--- src/rtl/timer_counter.sv ---
// Memory-mapped 32-bit down-counter with one-shot / auto-reload modes and a
// maskable level interrupt; registers are CTRL, PRESET and a read-only COUNT.
module timer_counter (
    input  logic        clk,
    input  logic        reset,
    input  logic [1:0]  addr,
    input  logic [31:0] WD,
    input  logic        WE,
    input  logic [3:0]  BE,
    output logic [31:0] RD,
    output logic        IRQ
);

    typedef enum logic [1:0] {
        IDLE = 2'd0,
        LOAD = 2'd1,
        CNT  = 2'd2,
        INT  = 2'd3
    } state_t;

    state_t      state;
    logic        en;
    logic [1:0]  mode;
    logic        im;
    logic [31:0] preset;
    logic [31:0] count;
    logic        pending;

    logic ctrl_wr;
    logic preset_wr;
    logic reg_wr;
    logic expire;
    logic auto_reload;

    assign ctrl_wr     = WE && (addr == 2'd0) && BE[0];
    assign preset_wr   = WE && (addr == 2'd1);
    // Any write aimed at CTRL or PRESET acknowledges the interrupt, whatever the byte enables.
    assign reg_wr      = WE && ((addr == 2'd0) || (addr == 2'd1));
    assign expire      = (state == CNT) && en && (count <= 32'd1);
    assign auto_reload = (mode == 2'd1);

    always_ff @(posedge clk) begin
        if (reset) begin
            state   <= IDLE;
            en      <= 1'b0;
            mode    <= 2'd0;
            im      <= 1'b0;
            preset  <= 32'd0;
            count   <= 32'd0;
            pending <= 1'b0;
        end else begin
            case (state)
                IDLE: begin
                    if (en)
                        state <= LOAD;
                end
                LOAD: begin
                    count <= preset;
                    state <= CNT;
                end
                CNT: begin
                    if (!en) begin
                        state <= IDLE;
                    end else if (count > 32'd1) begin
                        count <= count - 32'd1;
                    end else begin
                        count <= 32'd0;
                        state <= INT;
                    end
                end
                INT: begin
                    if (auto_reload) begin
                        state <= LOAD;
                    end else begin
                        state <= IDLE;
                        en    <= 1'b0;
                    end
                end
                default: state <= IDLE;
            endcase

            // CPU writes come after the FSM so a CTRL write overrides the one-shot Enable clear.
            if (ctrl_wr) begin
                en   <= WD[0];
                mode <= WD[2:1];
                im   <= WD[3];
            end

            for (int i = 0; i < 4; i++) begin
                if (preset_wr && BE[i])
                    preset[8*i +: 8] <= WD[8*i +: 8];
            end

            // Expiry beats a simultaneous acknowledge.
            if (expire)
                pending <= 1'b1;
            else if (reg_wr || ((state == INT) && auto_reload))
                pending <= 1'b0;
        end
    end

    always_comb begin
        RD = 32'd0;
        case (addr)
            2'd0:    RD = {28'd0, im, mode, en};
            2'd1:    RD = preset;
            2'd2:    RD = count;
            default: RD = 32'd0;
        endcase
    end

    assign IRQ = im & pending;

endmodule

--- config.mk ---
export PLATFORM = asap7
export DESIGN_NAME = timer_counter
export DESIGN_NICKNAME = d
export VERILOG_FILES = /design/src/rtl/timer_counter.sv
export SDC_FILE = /design/constraint.sdc
export NUM_CORES = 1
export LEC_CHECK = 0
export ABC_AREA = 1
export BUFFER_PORTS_ARGS = -buffer_cell BUFx2_ASAP7_75t_R
export CAP_MARGIN = 20
export CELL_PAD_IN_SITES_DETAIL_PLACEMENT = 0
export CELL_PAD_IN_SITES_GLOBAL_PLACEMENT = 1
export CORE_MARGIN = 1.5
export CORE_UTILIZATION = 45
export CORNER = BC
export CTS_CLUSTER_SIZE = 14
export DETAILED_ROUTE_END_ITERATION = 8
export HOLD_SLACK_MARGIN = 6.0
export PLACE_DENSITY = 0.91
export SKIP_CTS_REPAIR_TIMING = 1
export SYNTH_ARGS = -nofsm -noshare
export SYNTH_HDL_FRONTEND = slang
export SYNTH_SLANG_ARGS = --single-unit
--- constraint.sdc ---
# times in ps, capacitances in fF
create_clock -name clk -period 220 [get_ports clk]
set_input_delay 33 -clock clk [delete_from_list [all_inputs] [get_ports clk]]
set_output_delay 33 -clock clk [all_outputs]
set_load 0.5 [all_outputs]
==> results of run 1 <==
layout make-up:
class                           count  area (um^2)  area share
Sequential cell                    71        20.70      0.2526
Inverter                          115        5.045     0.06155
Tap cell                           92        2.683     0.03273
Clock buffer                       16        2.231     0.02722
Timing Repair Buffer              105        8.179     0.09980
Multi-Input combinational cell    413        43.11      0.5261
cells by family (layout without fill, tap and decap cells):
family | Yosys count | count (layout) | synth area share
AO/OA/AOI/OAI | 211 | 211 | 0.3218
XOR/XNOR | 12 | 12 | 0.02677
buffers and inverters | 151 | 236 | 0.1124
flip-flops | 71 | 71 | 0.2880
AND/OR/NAND/NOR | 190 | 190 | 0.2511
power by group through the flow:
| stage | combinational, W | sequential, W | clock (W) |
|---|---|---|---|
| 5_1_grt | 0.000734 | 0.000572 | 0.000456 |
| 4_1_cts | 0.000703 | 0.000570 | 0.000440 |
| 6_report | 0.000702 | 0.000570 | 0.000437 |
| 3_5_place_dp | 0.000701 | 0.000588 | 0 |
| 3_3_place_gp | 0.000694 | 0.000587 | 0 |
| 2_1_floorplan | 0.000600 | 0.000593 | 0 |
how the worst max path moves through the flow:
stage | startpoint | end | slack (ps) | cells past startpoint
2_1_floorplan | count[0]$_SDFFE_PP0P_ | count[16]$_SDFFE_PP0P_ | 23 | 7
3_3_place_gp | count[3]$_SDFFE_PP0P_ | count[16]$_SDFFE_PP0P_ | 24 | 7
3_5_place_dp | count[3]$_SDFFE_PP0P_ | count[16]$_SDFFE_PP0P_ | 19 | 7
4_1_cts | count[0]$_SDFFE_PP0P_ | RD[0] | 15 | 5
5_1_grt | count[0]$_SDFFE_PP0P_ | RD[0] | 10 | 5
6_report | count[0]$_SDFFE_PP0P_ | RD[0] | 17 | 5
metrics by stage:
| step | utilization | cell area (um^2) | power, W |
|---|---|---|---|
| CTS | 0.5226 | 81.66 | 0.001714 |
| global route | 0.5244 | 81.95 | 0.001761 |
| detailed placement | 0.5083 | 79.43 | 0.001289 |
| floorplan | - | 71.89 | 0.001194 |
| global placement | 0.5083 | 79.43 | 0.001281 |
| finish | 0.5244 | 81.95 | 0.001709 |
flip-flops by register name (all words and copies together) (netlist names):
register  cells
count        32
en            1
im            1
mode          2
pending       1
preset       32
state         2
layer usage:
layer | up-vias | wire length (um) | GRT usage
M1 | 2207 | - | -
M2 | 2830 | 581 | 0.1630
M3 | 243 | 744 | 0.1539
M4 | 44 | 131 | 0.03191
M5 | 0 | 40 | 0.01644
M6 | 0 | 0 | 0
M7 | - | 0 | 0
critical path: stages (launching register included):
cell and delay [ps]:
DFFHQNx1 46, BUFx3 21, INVx1 6, AO22x1 18, AO21x1 17, BUFx2 14
cell usage in the layout (no fill, tap or decap), drive strengths merged:
| master | instances |
|---|---|
| NAND3 | 1 |
| AOI21 | 47 |
| AND3 | 7 |
| OAI21 | 21 |
| AO22 | 32 |
| NAND2 | 108 |
| AOI221 | 1 |
| BUF | 121 |
| AND2 | 5 |
| AND4 | 1 |
| OA21 | 7 |
| NOR2 | 68 |
| INV | 115 |
| OA211 | 34 |
| AO21 | 68 |
| DFFHQN | 71 |
| AOI211 | 1 |
| XOR2 | 12 |
==> reports/results.txt, run 1 <==
Routed Antenna Nets = 0
CTS buffer count = 9
Via density = 6.557
worst path required time = 187 ps
hold crit path type = input port to register
later-pin clock latency in the skew report = 48 ps
pre-CTS WS = 18.82 ps
Final nets = 756
vias in the first global route = 5,154
Internal = 0.001063 W
hold_sp = WD[1]
Non-Filler Instances = 812
Commonest cells post-synth = INVx1 (114), NAND2x1 (93), DFFHQNx1 (71)
setup_tns = 0 ps
nature of the critical path startpoint = register
Reg2Reg Depth = 8
RR Startpoint = count[17]$_SDFFE_PP0P_
Fmax = 4.914 GHz
Critical Path End Type = output pin
Synth Register Bits = 71
Synth Flop Type = DFFHQNx1
WHS = 12.19 ps
Post-route DRC = 0
Die Wd = 15.64 um
P_sw = 0.0006454 W
area grow syn2layout = 13.99%
# clock sinks = 71
WHS Path Cells = 3
fillers = 849
reg-to-reg slack, setup = 17 ps
Slew Viols, Final = 0
synth top area cells = DFFHQNx1 (29%), NAND2x1 (11%), AO21x1 (8.3%)
RR Endpoint = count[29]$_SDFFE_PP0P_
Overflow after GRT = 0
# diodes = 0
outcome = completed
row count = 46
Clock Power Share = 0.256
average routed wire per standard cell = 1.845 um
global placement routability congestion = 0.5455
LEAKAGE = 54.09 nW
clock slew at reported path FFs = 17 ps
worst slew pin tran = 81.70 ps
synth warn = 1
most frequent cell after synthesis = INVx1
IO Pins = 74
htree depth = 3
Netlist cell types = 23
PnR worst setup slack = 16.51 ps
part of the power in registers = 0.334
CP Max Fanout = 4
Crit Path Category = register to output pin
Port Buffer Count = 73
DR pass1 iterations = 4
fraction of registers with async set or reset after synthesis = 0
die area = 244.6 um^2
pwr dens = 20,850 nW/um^2
area share of the largest cell type after synthesis = 0.2880
placed cells = 792
Die Height = 15.64 um
WP data arrival = 170 ps
Core ar. = 156.3 um^2
Tcrit/Tclk final = 0.9249
all-layer global routing usage = 0.07541
CTS tree = done
Endpoint, Worst Hold = mode[0]$_SDFFE_PP0P_
switch share = 0.3778
Vias = 5,324
share of cells above drive strength 1 = 0.2819
skew final = 2.532 ps
minimum clock period = 203.5 ps
Yosys top cell by area = DFFHQNx1
Root Driver = BUFx4
Hold Vio Cnt, Final = 0
post-DP HPWL = 1164 um
combinational group share of total power = 0.411
first-pass GRT wire length = 2427 um
largest net degree at the start of global routing = 34
RSZ-0062 raised after global routing = no
drt total wl = 1498 um
worst ir drop on vdd = 6.108 mV
Syn Area/Cell = 0.1132 um^2
synthesized instance count = 635
Rel. slew slack = 0.7447
Synth Cell Area = 71.89 um^2
Syn Nets = 676
sequential area share after synthesis = 0.2880
Bufs on Longest Clock Path = 2
max-cap viol count = 0
endpoints failing setup = 0
Starting Density = 0.4601
DRT iter0 DRCs = 120
No activity file was read; power rests on OpenSTA's default activity.
==> inputs of run 2 (changes only) <==
--- a/config.mk
+++ b/config.mk
@@ -11,12 +11,12 @@
 export CELL_PAD_IN_SITES_DETAIL_PLACEMENT = 0
 export CELL_PAD_IN_SITES_GLOBAL_PLACEMENT = 1
 export CORE_MARGIN = 1.5
-export CORE_UTILIZATION = 45
+export CORE_UTILIZATION = 49
 export CORNER = BC
 export CTS_CLUSTER_SIZE = 14
 export DETAILED_ROUTE_END_ITERATION = 8
 export HOLD_SLACK_MARGIN = 6.0
-export PLACE_DENSITY = 0.91
+export PLACE_DENSITY = 0.95
 export SKIP_CTS_REPAIR_TIMING = 1
 export SYNTH_ARGS = -nofsm -noshare
 export SYNTH_HDL_FRONTEND = slang
==> constraint.sdc (replaced) <==
# times in ps, capacitances in fF
create_clock -name clk -period 257 [get_ports clk]
set_input_delay 38.55 -clock clk [delete_from_list [all_inputs] [get_ports clk]]
set_output_delay 38.55 -clock clk [all_outputs]
set_load 0.5 [all_outputs]
==> reports/results.txt, run 2 (synthesis gave the netlist of run 1 again) <==
outcome = completed
Die Height = 15.11 um
RSZ-0062 raised after global routing = no
Vias = 5,242
minimum clock period = 225.2 ps
largest net degree at the start of global routing = 39
Tcrit/Tclk final = 0.8762
later-pin clock latency in the skew report = 47 ps
worst path required time = 295 ps
M3 WL post-DR = 712 um
CP Max Fanout = 31
share of cells above drive strength 1 = 0.2614
Internal = 0.0008024 W
skew final = 2.681 ps
Clock Power Share = 0.200
Die Wd = 15.11 um
PnR worst setup slack = 31.82 ps
endpoints failing setup = 0
# clock sinks = 71
clock slew at reported path FFs = 16 ps
placed cells = 770
# diodes = 0
Bufs on Longest Clock Path = 2
Via density = 6.652
Post-route DRC = 0
M2 wire length = 569 um
average routed wire per standard cell = 1.810 um
CTS tree = done
area taken by multi-input logic gates = 43.11 um^2
drt total wl = 1426 um
hold_sp = WD[0]
pre-CTS WS = 45.47 ps
cell area after layout = 79.39 um^2
flip-flop and latch area = 20.70 um^2
Root Driver = BUFx4
Overflow after GRT = 0
leading cell types in the layout, fill and taps excluded = INVx1 (114), NAND2x1 (93), BUFx2 (79)
Core ar. = 143.7 um^2
Non-Filler Instances = 788
worst ir drop on vdd = 3.597 mV
post-DP HPWL = 1090 um
Slew Viols, Final = 0
CTS buffer count = 9
combinational group share of total power = 0.429
Critical Path End Type = register
most common cell after layout, fill and taps aside = INVx1
max-cap viol count = 0
WP data arrival = 263 ps
Rel. slew slack = 0.6933
Hold Vio Cnt, Final = 0
row count = 44
DR pass1 iterations = 2
Cell Area, Placed = 77.68 um^2
global placement routability congestion = 0.5558
setup_tns = 0 ps
die area = 228.4 um^2
P_sw = 0.0005396 W
worst slew pin tran = 98.15 ps
area grow syn2layout = 10.42%
fillers = 784
Port Buffer Count = 73
switch share = 0.4021
part of the power in registers = 0.371
LEAKAGE = 50.92 nW
Routed Antenna Nets = 0
WL M4 = 102 um
pwr dens = 16,910 nW/um^2
htree depth = 3
biggest regs = count x32, preset x32
Final nets = 737
DRT iter0 DRCs = 105
nature of the critical path startpoint = register
Crit Path Category = register to register
Starting Density = 0.5003
reg-to-reg slack, setup = 32 ps
Fmax = 4.441 GHz
RR Startpoint = count[16]$_SDFFE_PP0P_
hold crit path type = input port to register
first-pass GRT wire length = 2330 um
vias in the first global route = 5,075
all-layer global routing usage = 0.07745
IO Pins = 74
Crit. Startpoint = count[16]$_SDFFE_PP0P_
run 2: cell count changes in the layout (fill, tap and decap cells not counted), sizes merged:
cell  delta
BUF     -20
run 2: layer usage:
layer | part of all wire | global-route usage | vias to the layer above
M1 | - | - | 2168
M2 | 0.40 | 0.1701 | 2786
M3 | 0.50 | 0.1570 | 241
M4 | 0.072 | 0.02708 | 47
M5 | 0.029 | 0.02038 | 0
M6 | 0 | 0 | 0
M7 | 0 | 0 | -
run 2: per-stage QoR:
| step | util | total power [W] | hold WS (ps) |
|---|---|---|---|
| finish | 0.5525 | 0.001342 | 12.52 |
| global route | 0.5525 | 0.001387 | 9.421 |
| detailed placement | 0.5406 | 0.001087 | 45.68 |
| global placement | 0.5406 | 0.001081 | 46.96 |
| floorplan | - | 0.001022 | 44.08 |
| CTS | 0.5509 | 0.001345 | 5.509 |
run 2: power by group through the flow:
stage / sequential (W) / combinational (W) / clock, W
6_report: 0.000498 / 0.000576 / 0.000268
5_1_grt: 0.000501 / 0.000603 / 0.000283
4_1_cts: 0.000499 / 0.000575 / 0.000272
3_5_place_dp: 0.000513 / 0.000574 / 0
3_3_place_gp: 0.000513 / 0.000568 / 0
2_1_floorplan: 0.000508 / 0.000514 / 0
run 2: worst max-delay path: stages (launching register included):
cell and delay (ps):
DFFHQNx1 54, NAND2x2 24, NOR2x2 17, NAND2x2 15
NOR2x2 11, AOI21x1 11, BUFx6f 27, OAI21x1 19
AOI21x1 11
run 2: worst paths after layout:
kind	end	depth (start not counted)
max	count[8]$_SDFFE_PP0P_	8
min	en$_SDFFE_PP0P_	2
max reg2reg	count[8]$_SDFFE_PP0P_	8
min reg2reg	count[31]$_SDFFE_PP0P_	2
run 2: layout make-up:
type,instances,share of cell area
clock buffer,15,0.01873
timing repair buffer,86,0.08154
multi-input combinational,413,0.5431
sequential,71,0.2608
inverter,115,0.06354
tap,88,0.03232
==> inputs of run 3 (changes only) <==
--- a/config.mk
+++ b/config.mk
@@ -13,6 +13,7 @@
 export CORE_MARGIN = 1.5
 export CORE_UTILIZATION = 49
 export CORNER = BC
+export CTS_BUF_LIST = BUFx16f_ASAP7_75t_R
 export CTS_CLUSTER_SIZE = 14
 export DETAILED_ROUTE_END_ITERATION = 8
 export HOLD_SLACK_MARGIN = 6.0
==> reports/results.txt, run 3 (synthesis gave the netlist of run 1 again) <==
outcome = completed
global placement routability congestion = 0.5558
DR pass1 iterations = 2
DRT iter0 DRCs = 125
max-cap viol count = 0
skew final = 3.718 ps
Worst path depth = 8
Top Family by Delay on Critical Path = simple AND/OR/NAND/NOR gates
CTS tree = done
Critical Path End Type = register
most common cell after layout, fill and taps aside = INVx1
cell area after layout = 80.88 um^2
pre-CTS WS = 45.47 ps
combinational group share of total power = 0.363
worst path cell trace = NAND2x2 -> NOR2x2 -> NAND2x2 -> NOR2x2 -> AOI21x1 -> BUFx6f -> OAI21x1 -> AOI21x1
Vias = 5,244
Tcrit/Tclk final = 0.8824
die area = 228.4 um^2
post-DP HPWL = 1090 um
clock slew at reported path FFs = 9 ps
nature of the critical path startpoint = register
PnR worst setup slack = 30.22 ps
Via density = 6.680
first-pass GRT wire length = 2337 um
part of the power in registers = 0.318
Cell Area, Placed = 77.68 um^2
WHS Path Cells = 2
share of cells above drive strength 1 = 0.2539
RSZ-0062 raised after global routing = no
hold crit path type = input port to register
later-pin clock latency in the skew report = 39 ps
Reg2Reg Depth = 8
Non-Filler Instances = 785
Bufs on Longest Clock Path = 2
switch share = 0.3670
worst path required time = 284 ps
Slew Viols, Final = 0
largest net degree at the start of global routing = 39
LEAKAGE = 52.80 nW
Die Wd = 15.11 um
area grow syn2layout = 12.49%
setup_tns = 0 ps
Final nets = 734
worst path bufs/invs = 1
pwr dens = 19,600 nW/um^2
minimum clock period = 226.8 ps
Crit path largest cell delay = 52 ps
biggest regs = count x32, preset x32
drt total wl = 1445 um
# diodes = 0
htree depth = 3
Fmax = 4.409 GHz
WP data arrival = 254 ps
worst slew pin tran = 99.81 ps
leading cell types in the layout, fill and taps excluded = INVx1 (117), NAND2x1 (93), BUFx2 (73)
IO Pins = 74
Crit Path Category = register to register
vias in the first global route = 5,086
CTS buffer count = 9
Root Driver = BUFx16f
Core ar. = 143.7 um^2
Overflow after GRT = 0
Post-route DRC = 0
endpoints failing setup = 0
Clock Power Share = 0.320
P_sw = 0.0005818 W
Internal = 0.001003 W
Die Height = 15.11 um
all-layer global routing usage = 0.07831
Routed Antenna Nets = 0
Hold Vio Cnt, Final = 0
# clock sinks = 71
average routed wire per standard cell = 1.841 um
row count = 44
Max stage delay cell, worst path = DFFHQNx1
Starting Density = 0.5003
Port Buffer Count = 73
placed cells = 770
worst ir drop on vdd = 5.084 mV
Rel. slew slack = 0.6881
CP Max Fanout = 31
==> run 3: cell types whose count changed in the layout (fill, tap and decap cells not counted) <==
cell / previous run / this run
INVx1: 114 / 117
BUFx4f: 3 / 0
BUFx16f: 0 / 9
INVx2: 1 / 4
BUFx4: 9 / 0
BUFx2: 79 / 73
==> run 3: stage by stage <==
step	util	total power [W]	hold WS, ps
floorplan	-	0.001022	44.08
finish	0.5628	0.001585	17.64
global route	0.5628	0.001629	16.16
detailed placement	0.5406	0.001087	45.68
global placement	0.5406	0.001081	46.96
CTS	0.5628	0.001588	17.02
==> run 3: metal layers <==
layer  vias up  routed length [um]  share of wire  global-route usage
M1        2162                   -              -                   -
M2        2820                 580           0.40              0.1694
M3         212                 723           0.50              0.1593
M4          50                  97          0.067             0.02760
M5           0                  45          0.031             0.02253
M6           0                   0              0                   0
M7           -                   0              0                   0
==> run 3: final timing paths <==
path | startpoint | to | slack (ps)
setup / recovery | count[16]$_SDFFE_PP0P_ | count[8]$_SDFFE_PP0P_ | 30
setup reg to reg | count[16]$_SDFFE_PP0P_ | count[8]$_SDFFE_PP0P_ | 30
hold / removal | WD[1] | mode[0]$_SDFFE_PP0P_ | 18
hold reg to reg | preset[31]$_SDFFE_PP0P_ | count[31]$_SDFFE_PP0P_ | 44
==> run 3: power by group through the flow <==
| stage | combinational, W | clock, W | sequential [W] |
|---|---|---|---|
| after floorplan | 0.000514 | 0 | 0.000508 |
| after global placement | 0.000568 | 0 | 0.000513 |
| after detailed placement | 0.000574 | 0 | 0.000513 |
| after CTS | 0.000576 | 0.000508 | 0.000504 |
| after global routing | 0.000603 | 0.000521 | 0.000506 |
| final | 0.000575 | 0.000506 | 0.000504 |
==> run 3: final cells by class <==
type                            count  area, um^2
Sequential cell                    71       20.70
Fill cell                         779       62.83
Timing Repair Buffer               83       6.255
Clock buffer                        9       2.887
Multi-Input combinational cell    413       43.11
Inverter                          115       5.045
Clock inverter                      6      0.3062
Tap cell                           88       2.566
